`config.mk`:
```
export PLATFORM = ihp-sg13g2
export DESIGN_NAME = axi4_lite_io_slave_flat
export DESIGN_NICKNAME = d
export VERILOG_FILES = /design/src/rtl/axi4_lite_pkg.sv /design/src/rtl/axi4_lite_io_slave_if.sv /design/src/rtl/axi_timer_core.sv /design/src/rtl/axi4_lite_io_slave.sv /design/src/flat_wrapper.sv
export SDC_FILE = /design/constraint.sdc
export NUM_CORES = 1
export LEC_CHECK = 0
export ABC_AREA = 1
export BUFFER_PORTS_ARGS = -buffer_cell sg13g2_buf_1
export CORE_MARGIN = 35
export CORE_UTILIZATION = 35
export DETAILED_ROUTE_END_ITERATION = 12
export SLEW_MARGIN = 15
export SYNTH_ARGS = -nofsm -noshare
export SYNTH_HDL_FRONTEND = slang
export SYNTH_SLANG_ARGS = --single-unit
```
`constraint.sdc`:
```
create_clock -name ACLK -period 2.7 [get_ports ACLK]
set_clock_uncertainty 0.1 [all_clocks]
set_input_delay 0.27 -clock ACLK [delete_from_list [all_inputs] [get_ports ACLK]]
set_output_delay 0.27 -clock ACLK [all_outputs]
set_load 0.05 [all_outputs]
```
`src/rtl/axi4_lite_pkg.sv`:
```
// ---------------------------------------------------------------------------
// | Module  : axi4_lite_pkg                                                 |
// | Brief   : Shared types, register offsets and helpers for the AXI4-Lite  |
// |           I/O slave.                                                    |
// | Revision: 1.0 - initial release                                         |
// ---------------------------------------------------------------------------
`default_nettype none

package axi4_lite_pkg;

  // AXI response codes used by this slave
  typedef enum logic [1:0] {
    OKAY   = 2'b00,
    SLVERR = 2'b10
  } resp_t;

  // Register byte offsets
  localparam logic [4:0] LED_OFS       = 5'h00;
  localparam logic [4:0] SEG_OFS       = 5'h04;
  localparam logic [4:0] IRQ_EN_OFS    = 5'h08;
  localparam logic [4:0] IRQ_STAT_OFS  = 5'h0C;
  localparam logic [4:0] TMR_LOAD_OFS  = 5'h10;
  localparam logic [4:0] TMR_CTRL_OFS  = 5'h14;
  localparam logic [4:0] TMR_COUNT_OFS = 5'h18;

  typedef enum logic [0:0] {
    W_IDLE = 1'b0,
    W_RESP = 1'b1
  } wr_state_t;

  typedef enum logic [0:0] {
    R_IDLE = 1'b0,
    R_DATA = 1'b1
  } rd_state_t;

  // Merge new data into an old word, byte lane by byte lane
  function automatic logic [31:0] apply_wstrb(input logic [31:0] old_val,
                                              input logic [31:0] new_val,
                                              input logic [3:0]  strb);
    logic [31:0] res;
    res = old_val;
    for (int b = 0; b < 4; b++) begin
      if (strb[b]) res[8*b +: 8] = new_val[8*b +: 8];
    end
    return res;
  endfunction

endpackage

`default_nettype wire

```
`src/rtl/axi4_lite_io_slave_if.sv`:
```
// ---------------------------------------------------------------------------
// | Module  : axi4_lite_io_slave_if                                         |
// | Brief   : AXI4-Lite five-channel bundle with master/slave views.        |
// | Revision: 1.0 - initial release                                         |
// ---------------------------------------------------------------------------
`default_nettype none

interface axi4_lite_io_slave_if
  import axi4_lite_pkg::*;
#(
  parameter int ADDR_WIDTH = 32,
  parameter int DATA_WIDTH = 32
);
  logic [ADDR_WIDTH-1:0] S_AWADDR;
  logic                  S_AWVALID;
  logic                  S_AWREADY;
  logic [DATA_WIDTH-1:0] S_WDATA;
  logic [3:0]            S_WSTRB;
  logic                  S_WVALID;
  logic                  S_WREADY;
  logic                  S_BREADY;
  logic                  S_BVALID;
  resp_t                 S_BRESP;
  logic [ADDR_WIDTH-1:0] S_ARADDR;
  logic                  S_ARVALID;
  logic                  S_ARREADY;
  logic                  S_RREADY;
  logic [DATA_WIDTH-1:0] S_RDATA;
  logic                  S_RVALID;
  resp_t                 S_RRESP;

  modport master (
    output S_AWADDR, S_AWVALID, S_WDATA, S_WSTRB, S_WVALID, S_BREADY,
           S_ARADDR, S_ARVALID, S_RREADY,
    input  S_AWREADY, S_WREADY, S_BVALID, S_BRESP,
           S_ARREADY, S_RDATA, S_RVALID, S_RRESP
  );

  modport slave (
    input  S_AWADDR, S_AWVALID, S_WDATA, S_WSTRB, S_WVALID, S_BREADY,
           S_ARADDR, S_ARVALID, S_RREADY,
    output S_AWREADY, S_WREADY, S_BVALID, S_BRESP,
           S_ARREADY, S_RDATA, S_RVALID, S_RRESP
  );

endinterface

`default_nettype wire

```
`src/rtl/axi_timer_core.sv`:
```
// ---------------------------------------------------------------------------
// | Module  : axi_timer_core                                                |
// | Brief   : 32-bit down-counter with optional autoreload and a one-cycle  |
// |           fire pulse when the count expires.                            |
// | Revision: 1.0 - initial release                                         |
// ---------------------------------------------------------------------------
`default_nettype none

module axi_timer_core (
  input  logic        clk,
  input  logic        rst,
  input  logic        load_we_i,
  input  logic [31:0] load_val_i,
  input  logic        enable_i,
  input  logic        autoreload_i,
  output logic [31:0] count_o,
  output logic        fire_o
);

  logic [31:0] count_q, count_d;
  logic [31:0] reload_q, reload_d;

  // A fresh load takes priority over expiry in the same cycle
  assign fire_o  = enable_i && !load_we_i && (count_q == 32'd1);
  assign count_o = count_q;

  // Next count: load, then decrement/expire; a zero count is idle
  always_comb begin
    count_d  = count_q;
    reload_d = reload_q;
    if (load_we_i) begin
      count_d  = load_val_i;
      reload_d = load_val_i;
    end else if (enable_i && (count_q != 32'd0)) begin
      if (fire_o) count_d = autoreload_i ? reload_q : 32'd0;
      else        count_d = count_q - 32'd1;
    end
  end

  // Counter and reload value registers
  always_ff @(posedge clk) begin
    if (rst) begin
      count_q  <= 32'd0;
      reload_q <= 32'd0;
    end else begin
      count_q  <= count_d;
      reload_q <= reload_d;
    end
  end

endmodule

`default_nettype wire

```
`src/rtl/axi4_lite_io_slave.sv`:
```
// ---------------------------------------------------------------------------
// | Module  : axi4_lite_io_slave                                            |
// | Brief   : AXI4-Lite register slave driving LEDs, seven-segment and an   |
// |           interrupt from a down-counting timer.                         |
// | Revision: 1.0 - initial release                                         |
// ---------------------------------------------------------------------------
`default_nettype none

module axi4_lite_io_slave
  import axi4_lite_pkg::*;
#(
  parameter int ADDR_WIDTH = 32,
  parameter int DATA_WIDTH = 32
) (
  input  logic                 ACLK,
  input  logic                 ARESET,
  axi4_lite_io_slave_if.slave  s,
  output logic [7:0]           LED_OUT,
  output logic [7:0]           SEVENSEG_OUT,
  output logic                 IRQ_OUT
);

  wr_state_t wr_state_q, wr_state_d;
  rd_state_t rd_state_q, rd_state_d;

  logic                  aw_held_q, w_held_q;
  logic [ADDR_WIDTH-1:0] awaddr_q;
  logic [DATA_WIDTH-1:0] wdata_q;
  logic [3:0]            wstrb_q;
  resp_t                 bresp_q, rresp_q;
  logic [31:0]           rdata_q;

  logic [7:0]  led_q, seg_q;
  logic        irq_en_q, irq_stat_q;
  logic [31:0] tmr_load_q;
  logic [1:0]  tmr_ctrl_q;

  logic        w_awready, w_wready, w_arready;
  logic        w_aw_hs, w_w_hs, w_ar_hs;
  logic        w_commit, w_b_done;
  logic [ADDR_WIDTH-1:0] w_wr_addr;
  logic [31:0] w_wr_data;
  logic [3:0]  w_wr_strb;
  logic [2:0]  w_wr_idx, w_rd_idx;
  logic        w_wr_ok, w_rd_ok;
  logic [31:0] w_rd_mux;
  logic        w_load_we;
  logic [31:0] w_load_val;
  logic [31:0] w_tmr_count;
  logic        w_tmr_fire;
  logic        unused_addr_lsbs;

  // Only the 32-byte window at address zero is decoded
  function automatic logic in_window(input logic [ADDR_WIDTH-1:0] a);
    return (a >> 5) == '0;
  endfunction

  // Byte-offset bits never select anything
  assign unused_addr_lsbs = ^{w_wr_addr[1:0], s.S_ARADDR[1:0]};

  // The write may complete on the same edge as the last handshake, so
  // the beat being presented is used directly when not yet latched
  assign w_wr_addr = aw_held_q ? awaddr_q : s.S_AWADDR;
  assign w_wr_data = w_held_q  ? wdata_q  : s.S_WDATA;
  assign w_wr_strb = w_held_q  ? wstrb_q  : s.S_WSTRB;
  assign w_wr_idx  = w_wr_addr[4:2];
  assign w_wr_ok   = in_window(w_wr_addr) && (w_wr_idx <= TMR_CTRL_OFS[4:2]);

  assign w_aw_hs = s.S_AWVALID & w_awready;
  assign w_w_hs  = s.S_WVALID  & w_wready;

  // Write FSM next state and channel readies
  always_comb begin
    wr_state_d = wr_state_q;
    w_awready  = 1'b0;
    w_wready   = 1'b0;
    w_commit   = 1'b0;
    w_b_done   = 1'b0;
    case (wr_state_q)
      W_IDLE: begin
        w_awready = !aw_held_q;
        w_wready  = !w_held_q;
        if ((aw_held_q || s.S_AWVALID) && (w_held_q || s.S_WVALID)) begin
          w_commit   = 1'b1;
          wr_state_d = W_RESP;
        end
      end
      W_RESP: begin
        if (s.S_BREADY) begin
          w_b_done   = 1'b1;
          wr_state_d = W_IDLE;
        end
      end
      default: wr_state_d = W_IDLE;
    endcase
  end

  // Write FSM state register
  always_ff @(posedge ACLK) begin
    if (ARESET) wr_state_q <= W_IDLE;
    else        wr_state_q <= wr_state_d;
  end

  // AW/W latches and write response
  always_ff @(posedge ACLK) begin
    if (ARESET) begin
      aw_held_q <= 1'b0;
      w_held_q  <= 1'b0;
      awaddr_q  <= '0;
      wdata_q   <= '0;
      wstrb_q   <= '0;
      bresp_q   <= OKAY;
    end else begin
      if (w_aw_hs) begin
        aw_held_q <= 1'b1;
        awaddr_q  <= s.S_AWADDR;
      end
      if (w_w_hs) begin
        w_held_q <= 1'b1;
        wdata_q  <= s.S_WDATA;
        wstrb_q  <= s.S_WSTRB;
      end
      if (w_commit) bresp_q <= w_wr_ok ? OKAY : SLVERR;
      if (w_b_done) begin
        aw_held_q <= 1'b0;
        w_held_q  <= 1'b0;
      end
    end
  end

  assign w_load_we  = w_commit && w_wr_ok && (w_wr_idx == TMR_LOAD_OFS[4:2]);
  assign w_load_val = apply_wstrb(tmr_load_q, w_wr_data, w_wr_strb);

  // Register file; a timer expiry beats a simultaneous W1C clear
  always_ff @(posedge ACLK) begin
    if (ARESET) begin
      led_q      <= 8'd0;
      seg_q      <= 8'd0;
      irq_en_q   <= 1'b0;
      irq_stat_q <= 1'b0;
      tmr_load_q <= 32'd0;
      tmr_ctrl_q <= 2'd0;
    end else begin
      if (w_commit && w_wr_ok && w_wr_strb[0]) begin
        case (w_wr_idx)
          LED_OFS[4:2]:      led_q      <= w_wr_data[7:0];
          SEG_OFS[4:2]:      seg_q      <= w_wr_data[7:0];
          IRQ_EN_OFS[4:2]:   irq_en_q   <= w_wr_data[0];
          TMR_CTRL_OFS[4:2]: tmr_ctrl_q <= w_wr_data[1:0];
          default: ;
        endcase
      end
      if (w_load_we) tmr_load_q <= w_load_val;
      if (w_tmr_fire) begin
        irq_stat_q <= 1'b1;
      end else if (w_commit && w_wr_ok && (w_wr_idx == IRQ_STAT_OFS[4:2]) &&
                   w_wr_strb[0] && w_wr_data[0]) begin
        irq_stat_q <= 1'b0;
      end
    end
  end

  axi_timer_core u_timer (
    .clk          (ACLK),
    .rst          (ARESET),
    .load_we_i    (w_load_we),
    .load_val_i   (w_load_val),
    .enable_i     (tmr_ctrl_q[0]),
    .autoreload_i (tmr_ctrl_q[1]),
    .count_o      (w_tmr_count),
    .fire_o       (w_tmr_fire)
  );

  assign w_rd_idx = s.S_ARADDR[4:2];
  assign w_rd_ok  = in_window(s.S_ARADDR) && (w_rd_idx != 3'd7);

  // Read data mux; unimplemented bits read as zero
  always_comb begin
    w_rd_mux = 32'd0;
    case (w_rd_idx)
      LED_OFS[4:2]:       w_rd_mux = {24'd0, led_q};
      SEG_OFS[4:2]:       w_rd_mux = {24'd0, seg_q};
      IRQ_EN_OFS[4:2]:    w_rd_mux = {31'd0, irq_en_q};
      IRQ_STAT_OFS[4:2]:  w_rd_mux = {31'd0, irq_stat_q};
      TMR_LOAD_OFS[4:2]:  w_rd_mux = tmr_load_q;
      TMR_CTRL_OFS[4:2]:  w_rd_mux = {30'd0, tmr_ctrl_q};
      TMR_COUNT_OFS[4:2]: w_rd_mux = w_tmr_count;
      default:            w_rd_mux = 32'd0;
    endcase
    if (!w_rd_ok) w_rd_mux = 32'd0;
  end

  // Read FSM next state and ARREADY
  always_comb begin
    rd_state_d = rd_state_q;
    w_arready  = 1'b0;
    case (rd_state_q)
      R_IDLE: begin
        w_arready = 1'b1;
        if (s.S_ARVALID) rd_state_d = R_DATA;
      end
      R_DATA: begin
        if (s.S_RREADY) rd_state_d = R_IDLE;
      end
      default: rd_state_d = R_IDLE;
    endcase
  end

  assign w_ar_hs = s.S_ARVALID & w_arready;

  // Read FSM state register
  always_ff @(posedge ACLK) begin
    if (ARESET) rd_state_q <= R_IDLE;
    else        rd_state_q <= rd_state_d;
  end

  // Read data is captured at the AR handshake and held until accepted
  always_ff @(posedge ACLK) begin
    if (ARESET) begin
      rdata_q <= 32'd0;
      rresp_q <= OKAY;
    end else if (w_ar_hs) begin
      rdata_q <= w_rd_mux;
      rresp_q <= w_rd_ok ? OKAY : SLVERR;
    end
  end

  assign s.S_AWREADY = w_awready;
  assign s.S_WREADY  = w_wready;
  assign s.S_BVALID  = (wr_state_q == W_RESP);
  assign s.S_BRESP   = bresp_q;
  assign s.S_ARREADY = w_arready;
  assign s.S_RVALID  = (rd_state_q == R_DATA);
  assign s.S_RDATA   = rdata_q;
  assign s.S_RRESP   = rresp_q;

  assign LED_OUT      = led_q;
  assign SEVENSEG_OUT = seg_q;
  assign IRQ_OUT      = irq_stat_q & irq_en_q;

endmodule

`default_nettype wire
```
`src/flat_wrapper.sv`:
```
// flat-port wrapper written by rule: the top's interface ports become plain ports
module axi4_lite_io_slave_flat import axi4_lite_pkg::*;
#(
  parameter int ADDR_WIDTH = 32,
  parameter int DATA_WIDTH = 32
)
  (ACLK, ARESET, LED_OUT, SEVENSEG_OUT, IRQ_OUT, s_S_AWADDR, s_S_AWVALID, s_S_WDATA, s_S_WSTRB, s_S_WVALID, s_S_BREADY, s_S_ARADDR, s_S_ARVALID, s_S_RREADY, s_S_AWREADY, s_S_WREADY, s_S_BVALID, s_S_BRESP, s_S_ARREADY, s_S_RDATA, s_S_RVALID, s_S_RRESP);
  axi4_lite_io_slave_if #(.ADDR_WIDTH(ADDR_WIDTH), .DATA_WIDTH(DATA_WIDTH)) s_i ();
  input  logic ACLK;
  input  logic ARESET;
  output logic [7:0] LED_OUT;
  output logic [7:0] SEVENSEG_OUT;
  output logic IRQ_OUT;
  input wire logic [$bits(s_i.S_AWADDR)-1:0] s_S_AWADDR;
  input wire logic [$bits(s_i.S_AWVALID)-1:0] s_S_AWVALID;
  input wire logic [$bits(s_i.S_WDATA)-1:0] s_S_WDATA;
  input wire logic [$bits(s_i.S_WSTRB)-1:0] s_S_WSTRB;
  input wire logic [$bits(s_i.S_WVALID)-1:0] s_S_WVALID;
  input wire logic [$bits(s_i.S_BREADY)-1:0] s_S_BREADY;
  input wire logic [$bits(s_i.S_ARADDR)-1:0] s_S_ARADDR;
  input wire logic [$bits(s_i.S_ARVALID)-1:0] s_S_ARVALID;
  input wire logic [$bits(s_i.S_RREADY)-1:0] s_S_RREADY;
  output wire logic [$bits(s_i.S_AWREADY)-1:0] s_S_AWREADY;
  output wire logic [$bits(s_i.S_WREADY)-1:0] s_S_WREADY;
  output wire logic [$bits(s_i.S_BVALID)-1:0] s_S_BVALID;
  output wire logic [$bits(s_i.S_BRESP)-1:0] s_S_BRESP;
  output wire logic [$bits(s_i.S_ARREADY)-1:0] s_S_ARREADY;
  output wire logic [$bits(s_i.S_RDATA)-1:0] s_S_RDATA;
  output wire logic [$bits(s_i.S_RVALID)-1:0] s_S_RVALID;
  output wire logic [$bits(s_i.S_RRESP)-1:0] s_S_RRESP;
  assign s_i.S_AWADDR = s_S_AWADDR;
  assign s_i.S_AWVALID = s_S_AWVALID;
  assign s_i.S_WDATA = s_S_WDATA;
  assign s_i.S_WSTRB = s_S_WSTRB;
  assign s_i.S_WVALID = s_S_WVALID;
  assign s_i.S_BREADY = s_S_BREADY;
  assign s_i.S_ARADDR = s_S_ARADDR;
  assign s_i.S_ARVALID = s_S_ARVALID;
  assign s_i.S_RREADY = s_S_RREADY;
  assign s_S_AWREADY = s_i.S_AWREADY;
  assign s_S_WREADY = s_i.S_WREADY;
  assign s_S_BVALID = s_i.S_BVALID;
  assign s_S_BRESP = s_i.S_BRESP;
  assign s_S_ARREADY = s_i.S_ARREADY;
  assign s_S_RDATA = s_i.S_RDATA;
  assign s_S_RVALID = s_i.S_RVALID;
  assign s_S_RRESP = s_i.S_RRESP;
  axi4_lite_io_slave #(.ADDR_WIDTH(ADDR_WIDTH), .DATA_WIDTH(DATA_WIDTH)) u_core (.ACLK(ACLK), .ARESET(ARESET), .s(s_i), .LED_OUT(LED_OUT), .SEVENSEG_OUT(SEVENSEG_OUT), .IRQ_OUT(IRQ_OUT));
endmodule
```
==> qor_table.md, run 1 <==
| Quantity | Reported |
|:---|:---|
| Reg2reg start | u_core.aw_held_q |
| Die width | 304 um |
| Dominant combinational cell family by area after synthesis | compound AO/OA/AOI/OAI gates |
| Final total negative setup slack | 0 ns |
| Detailed-routed wire length on Metal4 | 1.40 mm |
| Sum of buffers and inverters on the critical path | 5 |
| Critical Path Slowest Stage Cell | sg13g2_dlygate4sd3_1 |
| Hold crit path type | in -> reg |
| Worst Setup End Kind | flop |
| Iteration-0 DRC count of the detailed router | 573 |
| # IOs | 165 |
| Cells resized by post-CTS repair | 0 |
| Setup WS pre-CTS | 0.538 ns |
| Final Cycle Share | 80.5% |
| Number of antenna violations at the first check in global routing | 0 |
| Pins over their fanout limit | 1 |
| Min Hold Slack | 0.0315 ns |
| Xor and xnor area share after synthesis | 0.529% |
| Minimum period implied by the final worst setup slack | 2.17 ns |
| Most numerous cell in the Yosys netlist | sg13g2_a21oi_1 |
| Cell Chain, Critical Path | dlygate4sd3_1 > buf_1 > nor2_1 > and2_1 > nand2_1 > nor2_1 > nand2_1 > nand2_1 > nand3_1 > inv_2 > buf_2 > buf_1 > nand2_1 > nand3_1 > a21oi_1 > nor2_1 |
| Number of synthesized register bits | 188 |
| Syn Std Cell Area | 0.0192 mm2 |
| Crit path max-delay family | simple AND/OR/NAND/NOR gates |
| Synth-to-Final Area Change | 26.1% |
| Mean Syn Cell Area | 14.0 um2 |
| Highest achievable clock rate | 460 MHz |
| Clock-pin slew reported for the worst setup and hold paths after clock tree synthesis | 0.03 ns |
| Crit path launch type | primary input |
| Post-Synthesis Cells | 1373 |
| Maximum number of pins on one net before global-route repair | 17 |
| TritonCTS buffer count | 49 |
| Launch instance of the worst min-delay path | s_S_WDATA[12] |
| Proportion of netlist area held by the largest area contributor | 48.0% |
| Routed wire per std cell | 26.2 um |
| Count of endpoints failing setup in the final report | 0 |
| Max rail drop VDD | 0.0106 V |
| Status | complete, but fails checks |
| Setup repair after global routing missed its margin | no |
| Slew Limit Fails | 0 |
| Maximum single-stage delay on the critical path | 0.36 ns |
| # fillers | 3351 |
| Number of nets in the final layout | 1961 |
| Floorplan row count | 61 |
| Average vias per placed instance | 5.57 |
| Share of synthesized cell area in and, or, nand and nor gates | 20.4% |
| Total leakage power | 1.96 uW |
| Routability cong. | 0.533 |
| Global route overflow | 0 |
| Ranking of synthesized cells by area | sg13g2_dfrbpq_1 (48%), sg13g2_a21oi_1 (10%), sg13g2_o21ai_1 (7.6%), sg13g2_nand2_1 (7.5%), sg13g2_nor2_1 (4.8%) |
| Die area | 0.0926 mm2 |
| Setup bufs post-CTS | 0 |
| Wire length of the first global-routing pass | 74.0 mm |
| Wire length on Metal3 | 21.0 mm |
| Worst min-delay path endpoint | u_core.wdata_q[12] |
| Worst flop-to-flop path endpoint | u_core.u_timer.count_o[12] |
| Worst slew margin relative to its limit | 77.4% |
| Root cell of the clock tree | sg13g2_buf_8 |
| Number of routed nets with antenna violations | 0 |
| TritonCTS Sinks | 188 |
| Area fraction in compound gates after synthesis | 21.2% |
| Most frequent cells after synthesis | sg13g2_a21oi_1 (216), sg13g2_nand2_1 (199), sg13g2_dfrbpq_1 (188) |
| Power density over cell area | 296 mW/mm2 |
| Number of tap cells inserted | 0 |
| Count of unique library cells instantiated by Yosys | 38 |
| YS warnings | 1 |
| Die height | 304 um |
| Max-cap violation count | 0 |
| Share of cells above drive strength 1 | 4.85% |
| Design area | 0.0242 mm2 |
| Wirelength, routed | 48.6 mm |
| Metal2 Wirelength | 26.2 mm |
| Placeable core region | 0.0539 mm2 |
| Tightest Pin Transition | 0.567 ns |
| Min-Delay Path Depth | 3 |
| Count of unresolved DRC violations after routing | 0 |
| Critical path fanouts, max | 8 |
| Maximum buffer depth of the clock tree | 3 |
| Critical path class | in -> reg |
| Hold Vio Cnt, Final | 0 |
| Number of vias after detailed routing | 10345 |
| Insertion delay of the later-clocked pin in the worst-skew pair | 0.39 ns |
| Cell seen most often among critical-path stages | sg13g2_nand2_1 |
| Number of detailed-route iterations in the first pass | 5 |
| Diode insertion count for antenna repair | 0 |
| Arrival time reported for the critical path endpoint | 2.32 ns |
| Total global-route track usage | 6.83% |
| Seq/Total Area, Yosys | 48.0% |
| Dominant register cell in the synthesized netlist | sg13g2_dfrbpq_1 |
| Portion of netlist area occupied by mux cells | 0.661% |
| Required time reported for the critical path endpoint | 2.84 ns |
| Via count of the first global-routing pass | 10587 |
| Fraction of the core area covered by cells at the end of the flow | 44.9% |
| Dpl hpwl | 38.8 mm |
| Depth of the most critical reg-to-reg path | 12 |
| PortBufs | 158 |
| Area leader, netlist | sg13g2_dfrbpq_1 |
| Clock tree from TritonCTS | done |
| Register-to-register setup slack | 0.65 ns |
| Area post-placement | 0.0217 mm2 |
| Count of H-tree levels built during CTS | 5 |
| Initial Util | 35.6% |
| Failing checks | fanout limit |
| Final critical-path setup slack | 0.526 ns |
[registers in the layout, indices dropped and copies added (netlist names)]
name	flops
u_core.wdata_q	32
u_core.s.S_RDATA	32
u_core.aw_held_q	1
u_core.wstrb_q	4
u_core.irq_en_q	1
u_core.awaddr_q	30
u_core.SEVENSEG_OUT	8
u_core.u_timer.count_o	32
u_core.s.S_BRESP	1
u_core.s.S_RVALID	1
u_core.tmr_ctrl_q	2
u_core.s.S_BVALID	1
u_core.LED_OUT	8
u_core.s.S_RRESP	1
u_core.w_held_q	1
u_core.tmr_load_q	32
u_core.irq_stat_q	1
[logic make-up (layout without fill, tap and decap cells)]
logic type             Yosys count  in the layout
AND/OR/NAND/NOR                484            484
XOR/XNOR                         7              7
buffers and inverters          252            547
other                            2            190
AO/OA/AOI/OAI                  433            433
multiplexers                     7              7
flip-flops                     188            188
[power by group]
group          total, uW  internal [uW]  switching, uW
Sequential          3930           3910           22.8
Clock               2670           1760            901
Combinational        576            202            373
Total               7170           5870           1300
[layer usage]
layer | track usage [%] | share of wire (%)
Metal2 | 17.3 | 54
Metal3 | 10.6 | 43
Metal4 | 0.0362 | 2.9
Metal5 | 0 | 0.025
[per-stage QoR]
step                      power (uW)  instances
final                           7170       1856
after global routing            7400       1856
after CTS                       7200       1855
after detailed placement        4480       1742
after global placement          4460       1742
after floorplan                 4300       1561
[layout by cell type, fill, tap and decap left out, types with 9 or more instances in the layout]
cell / n
sg13g2_a21o_1: 9
sg13g2_a21oi_1: 216
sg13g2_a22oi_1: 42
sg13g2_and2_1: 11
sg13g2_buf_1: 268
sg13g2_buf_16: 16
sg13g2_buf_8: 33
sg13g2_dfrbpq_1: 188
sg13g2_dlygate4sd3_1: 61
sg13g2_inv_1: 159
sg13g2_nand2_1: 199
sg13g2_nand2_2: 10
sg13g2_nand2b_1: 39
sg13g2_nand3_1: 29
sg13g2_nand4_1: 10
sg13g2_nor2_1: 127
sg13g2_nor2_2: 10
sg13g2_nor2b_1: 14
sg13g2_nor3_1: 12
sg13g2_o21ai_1: 161
sg13g2_tiehi: 188
[what timing repair did]
item                                   in CTS  in global routing
setup endpoints to repair                   0                  0
endpoints found under the hold margin      60                  1
hold buffers                               60                  1
[how the worst max path moves through the flow]
stage                            from  slack [ns]                         end  cells after the start
CTS                    s_S_AWADDR[24]        0.57  u_core.u_timer.count_o[12]                     15
floorplan           u_core.s.S_RVALID        1.18        u_core.s.S_RDATA[29]                      9
global route            s_S_AWADDR[8]        0.31   u_core.u_timer.count_o[1]                     17
global placement       s_S_AWADDR[21]        0.58  u_core.u_timer.count_o[21]                     13
detailed placement     s_S_AWADDR[21]        0.54  u_core.u_timer.count_o[21]                     13
finish                 s_S_AWADDR[11]        0.53  u_core.u_timer.count_o[12]                     16
[worst register-to-register path, stage delays in order, from the launching register on]
cell and delay [ns]:
sg13g2_dfrbpq_1 0.22, sg13g2_buf_1 0.17, sg13g2_a21o_1 0.18, sg13g2_nand2_1 0.08
sg13g2_nor2_1 0.07, sg13g2_nand3_1 0.27, sg13g2_inv_2 0.17, sg13g2_buf_2 0.16
sg13g2_buf_1 0.19, sg13g2_nand2_1 0.11, sg13g2_nand3_1 0.07, sg13g2_a21oi_1 0.04
sg13g2_nor2_1 0.08
[area by class of cell]
cell class	instances	area (um2)	share of cell area [%]
flip-flops and latches	188	9210	38.0
multi-input cells	931	8220	33.9
repair buffers	336	3010	12.4
clock buffers	49	1500	6.21
tie cells	190	1380	5.70
inverters	158	869	3.59
clock inverters	4	21.8	0.0899
(Power assumes the default switching activity.)
==> run 2: changes to the inputs <==
- clock period: 2.7 -> 1.8 ns (I/O delays scaled with it)
==> run 2 against run 1 <==
The flow still finishes with violations (fanout limit). Cell area is 5.1% higher. Count of clock-buffer cells in the layout stayed put. Wire length is 3.8% higher. Critical path depth is 2 higher. Setup slack worse by 0.49 ns. Die area stayed put. Combinational power is 61% higher. Via count is 3.3% higher. Worst hold slack better by 0.0043 ns.
==> qor_table.md, run 2 (synthesized netlist as in run 1, its figures left out) <==
| Quantity | Reported |
|:---|:---|
| Failing checks | fanout limit |
| Number of routed nets with antenna violations | 0 |
| Number of detailed-route iterations in the first pass | 5 |
| Number of antenna violations at the first check in global routing | 0 |
| Total global-route track usage | 7.03% |
| Number of vias after detailed routing | 10690 |
| Commonest cells after routing, fill and taps aside | sg13g2_buf_1 (300), sg13g2_a21oi_1 (216), sg13g2_nand2_1 (195) |
| Average vias per placed instance | 5.49 |
| Crit path launch type | primary input |
| Number of tap cells inserted | 0 |
| Global route overflow | 0 |
| Critical path fanouts, max | 8 |
| Depth of the most critical reg-to-reg path | 14 |
| Placeable core region | 0.0539 mm2 |
| Fraction of the core area covered by cells at the end of the flow | 47.2% |
| Pins over their fanout limit | 1 |
| Final Cycle Share | 98.0% |
| Max rail drop VDD | 0.0104 V |
| Routed wire per std cell | 25.9 um |
| Die width | 304 um |
| Count of endpoints failing setup in the final report | 0 |
| Share of cells above drive strength 1 | 7.81% |
| Final total negative setup slack | 0 ns |
| # fillers | 3273 |
| Dpl hpwl | 39.9 mm |
| Highest achievable clock rate | 567 MHz |
| Total leakage power | 1.91 uW |
| Iteration-0 DRC count of the detailed router | 705 |
| Root cell of the clock tree | sg13g2_buf_8 |
| Wirelength, routed | 50.4 mm |
| Required time reported for the critical path endpoint | 1.96 ns |
| Commonest non-fill, non-tap cell in the layout | sg13g2_buf_1 |
| Timing startpoint of the critical path | s_S_AWADDR[8] |
| Routability cong. | 0.535 |
| Hold crit path type | in -> reg |
| Status | complete, but fails checks |
| Wire length of the first global-routing pass | 75.8 mm |
| Initial Util | 35.6% |
| Min Hold Slack | 0.0359 ns |
| Minimum period implied by the final worst setup slack | 1.76 ns |
| Max-cap violation count | 0 |
| Clock tree from TritonCTS | done |
| Power density over cell area | 426 mW/mm2 |
| Count of H-tree levels built during CTS | 5 |
| Count of unresolved DRC violations after routing | 0 |
| Min-Delay Path Depth | 3 |
| Synth-to-Final Area Change | 32.5% |
| Launch instance of the worst min-delay path | s_S_ARVALID |
| Die height | 304 um |
| Worst Setup End Kind | flop |
| Critical path class | in -> reg |
| Insertion delay of the later-clocked pin in the worst-skew pair | 0.38 ns |
| Clock-pin slew reported for the worst setup and hold paths after clock tree synthesis | 0.03 ns |
| # IOs | 165 |
| Diode insertion count for antenna repair | 0 |
| Maximum buffer depth of the clock tree | 3 |
| Hold Vio Cnt, Final | 0 |
| PortBufs | 158 |
| TritonCTS buffer count | 49 |
| Reg2reg start | u_core.u_timer.count_o[1] |
| Number of nets in the final layout | 2051 |
| Floorplan row count | 61 |
| Worst slew margin relative to its limit | 87.6% |
| Tightest Pin Transition | 0.310 ns |
| Die area | 0.0926 mm2 |
| Via count of the first global-routing pass | 10849 |
| TritonCTS Sinks | 188 |
| Arrival time reported for the critical path endpoint | 1.92 ns |
| Maximum number of pins on one net before global-route repair | 17 |
| Slew Limit Fails | 0 |
## run 2: where the power goes
| group | internal, uW | switching [uW] |
|---|---|---|
| logic | 352 | 578 |
| registers | 5860 | 35.7 |
| clock network | 2650 | 1370 |
| total | 8860 | 1980 |
## run 2: repair_timing
| action | 4_1_cts | 5_1_grt |
|---|---|---|
| gates resized for setup | 4 | 33 |
| setup endpoints to repair | 13 | 48 |
| setup buffers | 0 | 15 |
| pin swaps | 0 | 11 |
| hold endpoints to repair | 72 | 0 |
| hold buffers | 76 | 0 |
## run 2: final cells by class
type | count | area, um2 | area share, %
Tie cell | 190 | 1380 | 5.42
Clock buffer | 49 | 1500 | 5.91
Multi-Input combinational cell | 931 | 8300 | 32.6
Sequential cell | 188 | 9210 | 36.2
Inverter | 158 | 875 | 3.44
Clock inverter | 4 | 21.8 | 0.0856
Timing Repair Buffer | 426 | 4150 | 16.3
## run 2: path summary, 6_finish.rpt
check | end | slack (ns)
max reg2reg | u_core.u_timer.count_o[21] | 0.10
max | u_core.u_timer.count_o[3] | 0.04
min | u_core.s.S_RVALID | 0.04
min reg2reg | u_core.awaddr_q[3] | 0.19
## run 2: worst max-delay path, cell delays in order
cell	delay, ns
sg13g2_dlygate4sd3_1	0.37
sg13g2_buf_1	0.09
sg13g2_inv_1	0.04
sg13g2_nand2b_1	0.09
sg13g2_nor2_2	0.07
sg13g2_nand2_2	0.08
sg13g2_nor2_2	0.08
sg13g2_nand2_2	0.05
sg13g2_nand2_2	0.04
sg13g2_nand3_1	0.12
sg13g2_buf_8	0.12
sg13g2_buf_1	0.08
sg13g2_nand2_2	0.04
sg13g2_buf_2	0.08
sg13g2_buf_8	0.08
sg13g2_buf_2	0.12
sg13g2_and2_1	0.11
sg13g2_a21oi_1	0.07
## run 2: layer usage
metal	track usage [%]	wire length (um)	part of all wire, %	vias up
Metal5	0	0	0	-
Metal4	0.176	2120	4.2	0
Metal3	10.7	21200	42	277
Metal2	17.9	27100	54	4780
Metal1	-	-	-	5633
## run 2: per-stage QoR
stage               setup WS, ns  power, uW  std cells  instance area, um2
floorplan                  0.277       6450       1561               20600
global placement          0.0438       6730       1801               22400
detailed placement        -0.177       6750       1802               22400
CTS                       0.0158      10900       1931               25200
global route             -0.0144      11200       1946               25400
finish                    0.0361      10800       1946               25400
==> run 3: changes to the inputs <==
- GPL_TIMING_DRIVEN: default -> 1
- REMOVE_ABC_BUFFERS: default -> 1
==> run 3 against run 2 <==
The run still ends with fanout limit unresolved. Sequential share of layout area up 0.53 points. Cell count down 0.98%. Cell area down 1.4%. Global-route usage down 0.36 points. Critical path type is now reg -> reg. Largest power group unchanged.
==> qor_table.md, run 3 (synthesized netlist as in run 1, its figures left out) <==
| Quantity | Reported |
|:---|:---|
| Number of tap cells inserted | 0 |
| Dpl hpwl | 38.1 mm |
| Max-cap violation count | 0 |
| Min Hold Slack | 0.0319 ns |
| Required time reported for the critical path endpoint | 1.95 ns |
| Maximum buffer depth of the clock tree | 3 |
| Critical path class | reg -> reg |
| Number of routed nets with antenna violations | 0 |
| PortBufs | 158 |
| Wire length of the first global-routing pass | 72.6 mm |
| Most crowded layer after global routing | Metal2 |
| Routed wire per std cell | 24.8 um |
| Insertion delay of the later-clocked pin in the worst-skew pair | 0.38 ns |
| Final critical-path setup slack | 0.0713 ns |
| Power density over cell area | 430 mW/mm2 |
| Root cell of the clock tree | sg13g2_buf_8 |
| Wirelength, routed | 47.7 mm |
| Floorplan row count | 61 |
| Clock-pin slew reported for the worst setup and hold paths after clock tree synthesis | 0.03 ns |
| Die width | 304 um |
| Worst Setup End Kind | flop |
| Metal4 Usage GRT | 0.149% |
| GR Util Metal2 | 16.7% |
| # IOs | 165 |
| Pins over their fanout limit | 1 |
| Via count of the first global-routing pass | 10669 |
| Maximum number of pins on one net before global-route repair | 17 |
| Number of detailed-route iterations in the first pass | 5 |
| Routability cong. | 0.521 |
| Max rail drop VDD | 0.0102 V |
| Setup WS pre-CTS | 0.00196 ns |
| Status | complete, but fails checks |
| Number of vias after detailed routing | 10396 |
| Global route overflow | 0 |
| Number of antenna violations at the first check in global routing | 0 |
| Failing checks | fanout limit |
| Die area | 0.0926 mm2 |
| Worst slew margin relative to its limit | 87.1% |
| Average vias per placed instance | 5.39 |
| Tightest Pin Transition | 0.325 ns |
| Commonest cells after routing, fill and taps aside | sg13g2_buf_1 (294), sg13g2_a21oi_1 (216), sg13g2_nand2_1 (197) |
| Iteration-0 DRC count of the detailed router | 448 |
| Diode insertion count for antenna repair | 0 |
| Total leakage power | 1.92 uW |
| Placeable core region | 0.0539 mm2 |
| Count of H-tree levels built during CTS | 5 |
| Count of unresolved DRC violations after routing | 0 |
| Commonest non-fill, non-tap cell in the layout | sg13g2_buf_1 |
| TritonCTS buffer count | 49 |
| Arrival time reported for the critical path endpoint | 1.88 ns |
| Share of cells above drive strength 1 | 7.06% |
| Register-to-register setup slack | 0.07 ns |
| Critical path fanouts, max | 5 |
| Synth-to-Final Area Change | 30.6% |
| Design area | 0.0251 mm2 |
| Highest achievable clock rate | 578 MHz |
| Hold crit path type | in -> reg |
| Crit path launch type | flop |
| Total global-route track usage | 6.66% |
| Die height | 304 um |
| Initial Util | 35.6% |
| Area post-placement | 0.0222 mm2 |
| Hold Vio Cnt, Final | 0 |
| Metal3 usage | 10.4% |
| Setup repair after global routing missed its margin | yes |
| Slew Limit Fails | 0 |
| Minimum period implied by the final worst setup slack | 1.73 ns |
| Final Cycle Share | 96.0% |
| Number of nets in the final layout | 2032 |
| TritonCTS Sinks | 188 |
| Clock tree from TritonCTS | done |
| Count of endpoints failing setup in the final report | 0 |
## run 3: repair_timing
action / CTS / global route
hold buffers: 70 / 0
endpoints found under the hold margin: 71 / 0
setup buffers: 1 / 11
gates resized for setup: 0 / 25
setup endpoints to repair: 2 / 58
pin swaps: 0 / 6
## run 3: area by class of cell
cell class	count	area, um2
clock buffer	49	1500
clock inverter	4	21.8
fill	3263	28800
inverter	158	869
multi-input combinational	931	8250
sequential	188	9210
tie	190	1380
timing repair buffer	407	3850
## run 3: worst paths after layout
path              cells after the start                 startpoint                        end
hold reg to reg                       2         u_core.awaddr_q[8]         u_core.awaddr_q[8]
setup / recovery                     16  u_core.u_timer.count_o[4]  u_core.u_timer.count_o[8]
setup reg to reg                     16  u_core.u_timer.count_o[4]  u_core.u_timer.count_o[8]
hold / removal                        4              s_S_ARADDR[7]        u_core.s.S_RRESP[1]
## run 3: metrics by stage
step / util, % / std cells / total power, uW / setup TNS, ns
floorplan: - / 1467 / 6420 / -184.91
global placement: 41.3 / 1792 / 6730 / 0
detailed placement: 41.3 / 1792 / 6750 / 0
CTS: 46.2 / 1916 / 10800 / 0
global route: 46.5 / 1927 / 11200 / -0.0382
finish: 46.5 / 1927 / 10800 / 0
## run 3: critical path, cell delays in order, from the launching register on
cell	delay [ns]
sg13g2_dfrbpq_1	0.23
sg13g2_nor2_2	0.10
sg13g2_nand2_2	0.09
sg13g2_nor2_2	0.11
sg13g2_buf_1	0.09
sg13g2_buf_1	0.07
sg13g2_buf_1	0.07
sg13g2_buf_1	0.08
sg13g2_buf_1	0.08
sg13g2_buf_1	0.07
sg13g2_buf_1	0.10
sg13g2_nand2b_1	0.08
sg13g2_xnor2_1	0.10
sg13g2_nand2_1	0.04
sg13g2_nand3_1	0.09
sg13g2_a21oi_1	0.09
sg13g2_nor2_1	0.04
## run 3: report_power, final
part / total, uW / internal, uW / switching, uW
logic: 911 / 351 / 560
registers: 5890 / 5860 / 34.2
clock network: 3990 / 2640 / 1350
total: 10800 / 8860 / 1940
## run 3: routing by layer
layer   vias up  routed length [um]
Metal5        -                  21
Metal4        2                1480
Metal3      217               20400
Metal2     4586               25800
Metal1     5591                   -
